File: src/rtl/serial_subtracter.sv
// Multi-cycle two's-complement subtracter: a - b - bin, BITS_PER_CYCLE bits per clock,
// LSB chunk first, with borrow-out, signed-overflow and zero flags.
module serial_subtracter #(
    parameter int unsigned WIDTH          = 8,
    parameter int unsigned BITS_PER_CYCLE = 1
) (
    input  logic             clk,
    input  logic             rst_n,
    input  logic             in_valid,
    output logic             in_ready,
    input  logic [WIDTH-1:0] a,
    input  logic [WIDTH-1:0] b,
    input  logic             bin,
    output logic             out_valid,
    input  logic             out_ready,
    output logic [WIDTH-1:0] d,
    output logic             bout,
    output logic             ovf,
    output logic             zero
);

    localparam int unsigned BPC = BITS_PER_CYCLE;
    localparam int unsigned N   = WIDTH / BPC;
    localparam int unsigned CW  = (N > 1) ? $clog2(N) : 1;

    if ((WIDTH < 2) || (BPC == 0) || ((WIDTH % BPC) != 0)) begin : g_param_check
        $error("serial_subtracter: WIDTH must be >= 2 and a multiple of BITS_PER_CYCLE");
    end

    typedef enum logic [1:0] {
        IDLE = 2'd0,
        RUN  = 2'd1,
        DONE = 2'd2
    } state_e;

    state_e           state_q, state_d;
    logic [WIDTH-1:0] a_q, a_d;
    logic [WIDTH-1:0] b_q, b_d;
    logic [WIDTH-1:0] d_q, d_d;
    logic [CW-1:0]    cnt_q, cnt_d;
    logic             brw_q, brw_d;
    logic             bout_q, bout_d;
    logic             ovf_q, ovf_d;
    logic             zero_q, zero_d;

    logic [BPC-1:0]   diff_chunk;
    logic             chunk_bout;
    logic             msb_bin;
    logic             last_chunk;
    logic             ai, bi, br;
    int unsigned      base;

    assign base       = 32'(cnt_q) * BPC;
    assign last_chunk = (cnt_q == CW'(N - 1));

    // BPC-stage full-subtracter ripple over the current chunk
    always_comb begin
        diff_chunk = '0;
        br         = brw_q;
        msb_bin    = 1'b0;
        ai         = 1'b0;
        bi         = 1'b0;
        for (int k = 0; k < int'(BPC); k++) begin
            msb_bin       = br;
            ai            = a_q[base + 32'(k)];
            bi            = b_q[base + 32'(k)];
            diff_chunk[k] = ai ^ bi ^ br;
            br            = (~ai & bi) | (~(ai ^ bi) & br);
        end
        chunk_bout = br;
    end

    // Next-state and datapath update
    always_comb begin
        state_d = state_q;
        a_d     = a_q;
        b_d     = b_q;
        d_d     = d_q;
        cnt_d   = cnt_q;
        brw_d   = brw_q;
        bout_d  = bout_q;
        ovf_d   = ovf_q;
        zero_d  = zero_q;
        case (state_q)
            IDLE: begin
                if (in_valid) begin
                    a_d     = a;
                    b_d     = b;
                    brw_d   = bin;
                    cnt_d   = '0;
                    state_d = RUN;
                end
            end
            RUN: begin
                d_d[base +: BPC] = diff_chunk;
                brw_d            = chunk_bout;
                cnt_d            = cnt_q + CW'(1);
                if (last_chunk) begin
                    // on the last chunk the final stage is bit WIDTH-1
                    bout_d  = chunk_bout;
                    ovf_d   = msb_bin ^ chunk_bout;
                    zero_d  = (d_d == '0);
                    cnt_d   = '0;
                    state_d = DONE;
                end
            end
            DONE: begin
                if (out_ready) begin
                    state_d = IDLE;
                end
            end
            default: state_d = IDLE;
        endcase
    end

    always_ff @(posedge clk or negedge rst_n) begin
        if (!rst_n) begin
            state_q <= IDLE;
            a_q     <= '0;
            b_q     <= '0;
            d_q     <= '0;
            cnt_q   <= '0;
            brw_q   <= 1'b0;
            bout_q  <= 1'b0;
            ovf_q   <= 1'b0;
            zero_q  <= 1'b0;
        end else begin
            state_q <= state_d;
            a_q     <= a_d;
            b_q     <= b_d;
            d_q     <= d_d;
            cnt_q   <= cnt_d;
            brw_q   <= brw_d;
            bout_q  <= bout_d;
            ovf_q   <= ovf_d;
            zero_q  <= zero_d;
        end
    end

    assign in_ready  = (state_q == IDLE);
    assign out_valid = (state_q == DONE);
    assign d         = d_q;
    assign bout      = bout_q;
    assign ovf       = ovf_q;
    assign zero      = zero_q;

endmodule

File: config.mk
export PLATFORM = ihp-sg13g2
export DESIGN_NAME = serial_subtracter
export DESIGN_NICKNAME = d
export VERILOG_FILES = /design/src/rtl/serial_subtracter.sv
export SDC_FILE = /design/constraint.sdc
export NUM_CORES = 1
export LEC_CHECK = 0
export ABC_AREA = 1
export BUFFER_PORTS_ARGS = -buffer_cell sg13g2_buf_2
export CORE_UTILIZATION = 52
export DETAILED_ROUTE_END_ITERATION = 7
export PLACE_DENSITY = 0.76
export SYNTH_ARGS = -nofsm -noshare
export SYNTH_HDL_FRONTEND = slang
export SYNTH_SLANG_ARGS = --single-unit
File: constraint.sdc
create_clock -name clk -period 4.1 [get_ports clk]
set_clock_uncertainty 0.15 [all_clocks]
set_input_delay 0.205 -clock clk [delete_from_list [all_inputs] [get_ports clk]]
set_output_delay 0.205 -clock clk [all_outputs]
set_load 0.01 [all_outputs]
==> results by group, run 1 <==
GRT
  – Pin count of the biggest net entering global routing: 9
  – Total track usage: ~6.5%
  – Number of global-route vias before repair: between 1,000 and 1,500
  – Initial antenna violation count: 0
  – GR Overflow Total: 0
  – First-pass GRT wire length: 9120 um

Pwr
  – VDD IR max: 3370 uV
  – Switching pwr: around 480 uW
  – Part of the power in combinational logic: 39.7%
  – P_int: about 990 uW
  – Leakage power total: about 150 nW
  – Sequential Power Share: around half
  – Clk pwr share: 11.2%
  – Cell Pwr Density: 374 nW/um2
  – Switching share of power: between 30% and 40%

Die
  – Die Ht: roughly 110 um
  – Tap cells: 0
  – Initial Util: 55.5%
  – IO Pins: 34
  – Core Region: around 6000 um2
  – Die area: about 13,000 um2
  – Chip width: roughly 110 um
  – Row count: 20

Worst setup path
  – Worst reg-to-reg setup slack: about 2.2 ns
  – Crit-path max FO: 7
  – Buf/Inv on CP: 3
  – Worst r2r path cells: 16
  – Worst setup SP type: flip-flop
  – Critical Path Most Common Cell: nand2_2
  – CP arrival: 1.84 ns
  – CP required: slightly above 4 ns
  – Element type at the critical path end: flip-flop
  – Reg2reg end: zero
  – Cells along the critical path: buf_1, buf_1, nand2_2, nor2_2, nand2_2, inv_2, nor2b_2, nand2_2, nor2_2, nand2_2, nand3_1, nand2_2, a21oi_2, nor2_1, nand3_1, nand2_1
  – CP max stage cell: dfrbpq_1
  – R2r startpoint: cnt_q[0]
  – Slowest stage delay, CP: around 0.22 ns
  – Largest delay contributor family on the critical path: simple AND/OR/NAND/NOR gates
  – Crit Path Class: flip-flop to flip-flop

Clock network
  – Clock net sink count: 33
  – Clk slew on worst S/H paths: roughly 0.040 ns
  – CTS Buffer Depth: 2
  – H-tree depth: 3
  – Root buf cell: buf_4
  – Clock latency on the worst-skew pair: ~0.23 ns
  – CTS resizes: 0
  – TritonCTS clock tree: done
  – Total CTS buffers: 9

Placed design
  – Routability cong.: between 0.4 and 0.5
  – Detailed Place HPWL: 4480 um
  – Placed cells: between 200 and 250
  – # port buffers: 33

Drt
  – WL Metal4: roughly 110 um
  – Via/cell ratio: about 5.5
  – Via count: ~1,500
  – Post-route ant nets: 0
  – Metal2 wire length: roughly 3300 um
  – Wire length on Metal3: 2480 um
  – Total wire length: 5870 um
  – DR WL/cell: around 22 um
  – DRT iter0 DRCs: 80
  – DR pass1 iterations: 4
  – DRC viols: 0

Synth
  – Mapped Nets: ~230
  – Synth Cell Area: roughly 3300 um2
  – Share of the synthesized area in the top cell type: 48.7%
  – Synth unique cells: 23
  – Syn avg cell area: 16.0 um2
  – Yosys Warn Count: 1
  – Top cells by area, synth: dfrbpq_1 49%, mux2_1 9.8%, nand2_1 7.4%, nor2_1 5.2%, nand2_2 4.3%
  – Cell with the most instances after synthesis: nand2_1
  – Cells after Synth: ~210
  – Cell taking the most area after synthesis: dfrbpq_1
  – Synth top cells by count: 34 x nand2_1, 33 x dfrbpq_1, 24 x nor2_1, 18 x inv_1, 18 x mux2_1
  – Sequential-to-total area share from yosys stat: between 40% and 50%
  – Flops & latches, synth: 33
  – Prevailing post-synth register cell: dfrbpq_1

Min path
  – Min-delay worst type: primary input to flip-flop
  – Hold Path Origin: a[6]
  – Hold depth: 2
  – Hold endpoint: a_q[6]

Timing
  – RSZ-0062 raised after global routing: no
  – Crit path time final: approximately 1.9 ns
  – Fmax: about 0.53 GHz
  – Post-route setup TNS: 0 ns
  – Slew @ Worst Pin: 0.261 ns
  – Final Slew Violations: 0
  – Hold Worst Slack: 0.0220 ns
  – Tcrit/Tclk final: 46.0%
  – Endpoints failing setup: 0
  – Max-fanout violation count: 0
  – Slew margin rel.: between 80% and 90%
  – Fin. Hold Viols: 0

Finish
  – Post-route insts no fill: ~270
  – Fillers: around 320
  – Layout cell share with drive strength beyond 1: 25.0%
  – Nets: 288
  – Core Util, Final: 65.5%
  – ANT cells: 0
  – Area added between synthesis and finish: 18.0%

Run status
  – Run status: finished, final reports clean

Run
  – MaxCap Viol Count: 0
[cells in the final DEF (no fill, tap or decap), types with 7 or more instances in the layout]
master / n
nand2_1: 34
dfrbpq_1: 33
buf_2: 33
inv_1: 25
nor2_1: 24
mux2_1: 18
nand3_1: 13
nand2_2: 13
buf_1: 11
o21ai_1: 10
dlygate4sd3_1: 10
a21oi_1: 9
buf_4: 9
nor2b_1: 7
[through the flow]
step / setup WS (ns) / power, mW / area, um2
after global placement: 2.32 / 1.29 / 3590
after global routing: 2.07 / 1.57 / 3920
final: 2.21 / 1.47 / 3920
after floorplan: 2.72 / 1.17 / 3320
after CTS: 2.26 / 1.47 / 3790
after detailed placement: 2.30 / 1.30 / 3590
[state kept, by name, summed over array words and instances, names as in the netlist]
name / flops
d: 8
cnt_q: 3
state_q: 2
zero: 1
a_q: 8
b_q: 8
bout: 1
ovf: 1
brw_q: 1
[logic make-up (layout without fill, tap and decap cells)]
family,after synthesis,count (layout),synth area share [%]
buf+inv,28,92,7.26
mux,18,18,9.83
simple gates,107,107,27.9
compound gates,22,22,6.39
flops,33,33,48.7
[worst max-delay path by stage]
stage / slack [ns] / from / depth (start not counted) / endpoint
floorplan: 2.72 / cnt_q[1] / 15 / zero
global placement: 2.32 / cnt_q[0] / 16 / zero
detailed placement: 2.30 / cnt_q[0] / 16 / zero
CTS: 2.26 / cnt_q[0] / 16 / zero
global route: 2.07 / cnt_q[0] / 16 / zero
finish: 2.21 / cnt_q[0] / 16 / zero
[final cells by class]
cell class | count | area (um2) | share of cell area, %
clock buffers | 9 | 131 | 3.33
clock inverters | 7 | 38.1 | 0.972
inverters | 22 | 127 | 3.24
multi-input cells | 147 | 1460 | 37.4
flip-flops and latches | 33 | 1620 | 41.3
repair buffers | 54 | 543 | 13.8
[routing by layer]
metal | vias up | part of all wire (%) | GRT usage (%)
Metal3 | 23 | 42 | 10.2
Metal2 | 650 | 56 | 16.5
Metal5 | - | 0 | 0
Metal1 | 822 | - | -
Metal4 | 0 | 1.9 | 0
[power by group through the flow]
stage | Clock (mW) | Combinational, mW | Sequential [mW]
floorplan | 0 | 0.462 | 0.713
global placement | 0 | 0.566 | 0.727
detailed placement | 0 | 0.572 | 0.727
CTS | 0.169 | 0.577 | 0.723
global route | 0.185 | 0.647 | 0.735
finish | 0.164 | 0.583 | 0.720
[what timing repair did]
item | in CTS | in global routing
setup buffers | 0 | 0
endpoints found under the hold margin | 2 | 8
hold buffers | 2 | 8
setup endpoints to repair | 0 | 0
No activity file was read; power rests on OpenSTA's default activity.
==> run 2, diff against run 1 <==
Clock period 4.1 ns to 1.94 ns, I/O delays scaled along.
==> results by group, run 2 (synthesis gave the netlist of run 1 again) <==
Placed design
  – Detailed Place HPWL: 4540 um
  – Routability cong.: 0.473
  – Worst slack, placed: just over 0.3 ns
  – Placed cells: 246
  – # port buffers: 33
  – Dpl cell area: between 3000 and 4000 um2

Worst setup path
  – CP arrival: 1.61 ns
  – Crit Path Class: flip-flop to flip-flop
  – CP required: 1.89 ns
  – Worst setup SP type: flip-flop
  – Element type at the critical path end: flip-flop
  – Crit-path max FO: 7
  – Worst r2r path cells: 13
  – CP Launch Point: cnt_q[2]
  – R2r startpoint: cnt_q[2]

Pwr
  – Total power: approximately 3.1 mW
  – VDD IR max: roughly 9500 uV
  – Switching share of power: roughly 32%
  – Cell Pwr Density: about 760 nW/um2
  – Leakage power total: 149 nW
  – Sequential Power Share: 49.5%
  – P_int: between 2 and 2.5 mW
  – Clk pwr share: between 10% and 20%
  – Switching pwr: around 990 uW
  – Part of the power in combinational logic: between 30% and 40%

Clock network
  – Clock latency on the worst-skew pair: around 0.21 ns
  – CTS Buffer Depth: 2
  – Total CTS buffers: 9
  – CTS resizes: 0
  – H-tree depth: 3
  – CTS hold repair buffers: 19
  – Postcts setup bufs: 0
  – Root buf cell: buf_4
  – Clock net sink count: 33
  – Clk slew on worst S/H paths: roughly 0.04 ns
  – TritonCTS clock tree: done

Timing
  – Max-fanout violation count: 0
  – Hold Worst Slack: approximately 0.12 ns
  – Slew margin rel.: 89.6%
  – Worst setup margin: between 0.2 and 0.3 ns
  – Final Slew Violations: 0
  – RSZ-0062 raised after global routing: no
  – Fin. Hold Viols: 0
  – Endpoints failing setup: 0
  – Fmax: roughly 0.6 GHz
  – Crit path time final: around 1.7 ns
  – Post-route setup TNS: 0 ns
  – Tcrit/Tclk final: a little under nine tenths
  – Slew @ Worst Pin: about 0.26 ns

Die
  – Core Region: 5990 um2
  – Row count: 20
  – Chip width: 115 um
  – Die Ht: 115 um
  – Initial Util: a little under three fifths
  – Die area: 13,200 um2
  – IO Pins: 34
  – Tap cells: 0

Run status
  – Run status: finished, final reports clean

Finish
  – Post-route insts no fill: ~280
  – Layout cell share with drive strength beyond 1: between 20% and 30%
  – ANT cells: 0
  – Fillers: 294
  – Area added between synthesis and finish: 22.4%
  – Nets: a little under 300
  – Core Util, Final: about two thirds
  – Final instance area: approximately 4100 um2
  – Most frequent cells in the layout: 34 x nand2_1, 34 x buf_2, 33 x dfrbpq_1

GRT
  – GR Overflow Total: 0
  – Total track usage: between 6 and 7%
  – Number of global-route vias before repair: 1,559
  – First-pass GRT wire length: roughly 9900 um
  – Initial antenna violation count: 0
  – Pin count of the biggest net entering global routing: 9

Min path
  – Hold depth: 3
  – Hold Path Origin: in_valid
  – Min-delay worst type: primary input to flip-flop

Drt
  – Via count: between 1,500 and 2,000
  – Via/cell ratio: between 5 and 6
  – DR WL/cell: roughly 22 um
  – DRT iter0 DRCs: a little over 90
  – DRC viols: 0
  – Post-route ant nets: 0
  – Total wire length: about 6100 um
  – DR pass1 iterations: 5

Run
  – MaxCap Viol Count: 0
[run 2: cell types whose count changed in the layout (fill, tap and decap cells not counted)]
cell	change
buf_1	-1
buf_2	+1
dlygate4sd3_1	+9
[run 2: worst paths after layout]
check                      slack, ns  endpoint
setup / recovery                0.27      zero
hold reg to reg                 0.15       ovf
min in group asynchronous       0.31    b_q[1]
max in group asynchronous       0.87      d[2]
hold / removal                  0.12    b_q[1]
setup reg to reg                0.27      zero
[run 2: worst max-delay path, stage by stage (launching register included)]
cell      delay [ns]
dfrbpq_1        0.27
buf_2           0.16
inv_2           0.08
nor2_1          0.07
nand3_1         0.13
nand3_1         0.08
nor2_2          0.05
nand2_2         0.06
nand3_1         0.14
nand2_2         0.10
a21oi_2         0.08
nor2_1          0.07
nand3_1         0.08
nand2_1         0.04
[run 2: per-layer routing]
metal | up-vias | wire length [um] | track usage, % | part of all wire (%)
Metal4 | 2 | 213 | 0 | 3.5
Metal1 | 839 | - | - | -
Metal5 | - | 24 | 0 | 0.39
Metal2 | 678 | 3430 | 19.5 | 56
Metal3 | 34 | 2430 | 9.59 | 40
[run 2: area by class of cell]
cell class              count  area, um2  area share [%]
clock buffers               9        131            3.21
clock inverters             7       38.1           0.937
inverters                  22        127            3.12
multi-input cells         147       1460            36.0
flip-flops and latches     33       1620            39.7
repair buffers             63        691            17.0
[run 2: power by group through the flow]
stage	registers (mW)	logic, mW	clock network (mW)
2_1_floorplan	1.51	0.976	0
5_1_grt	1.57	1.37	0.374
6_report	1.53	1.22	0.338
3_3_place_gp	1.54	1.19	0
4_1_cts	1.54	1.22	0.346
3_5_place_dp	1.55	1.19	0
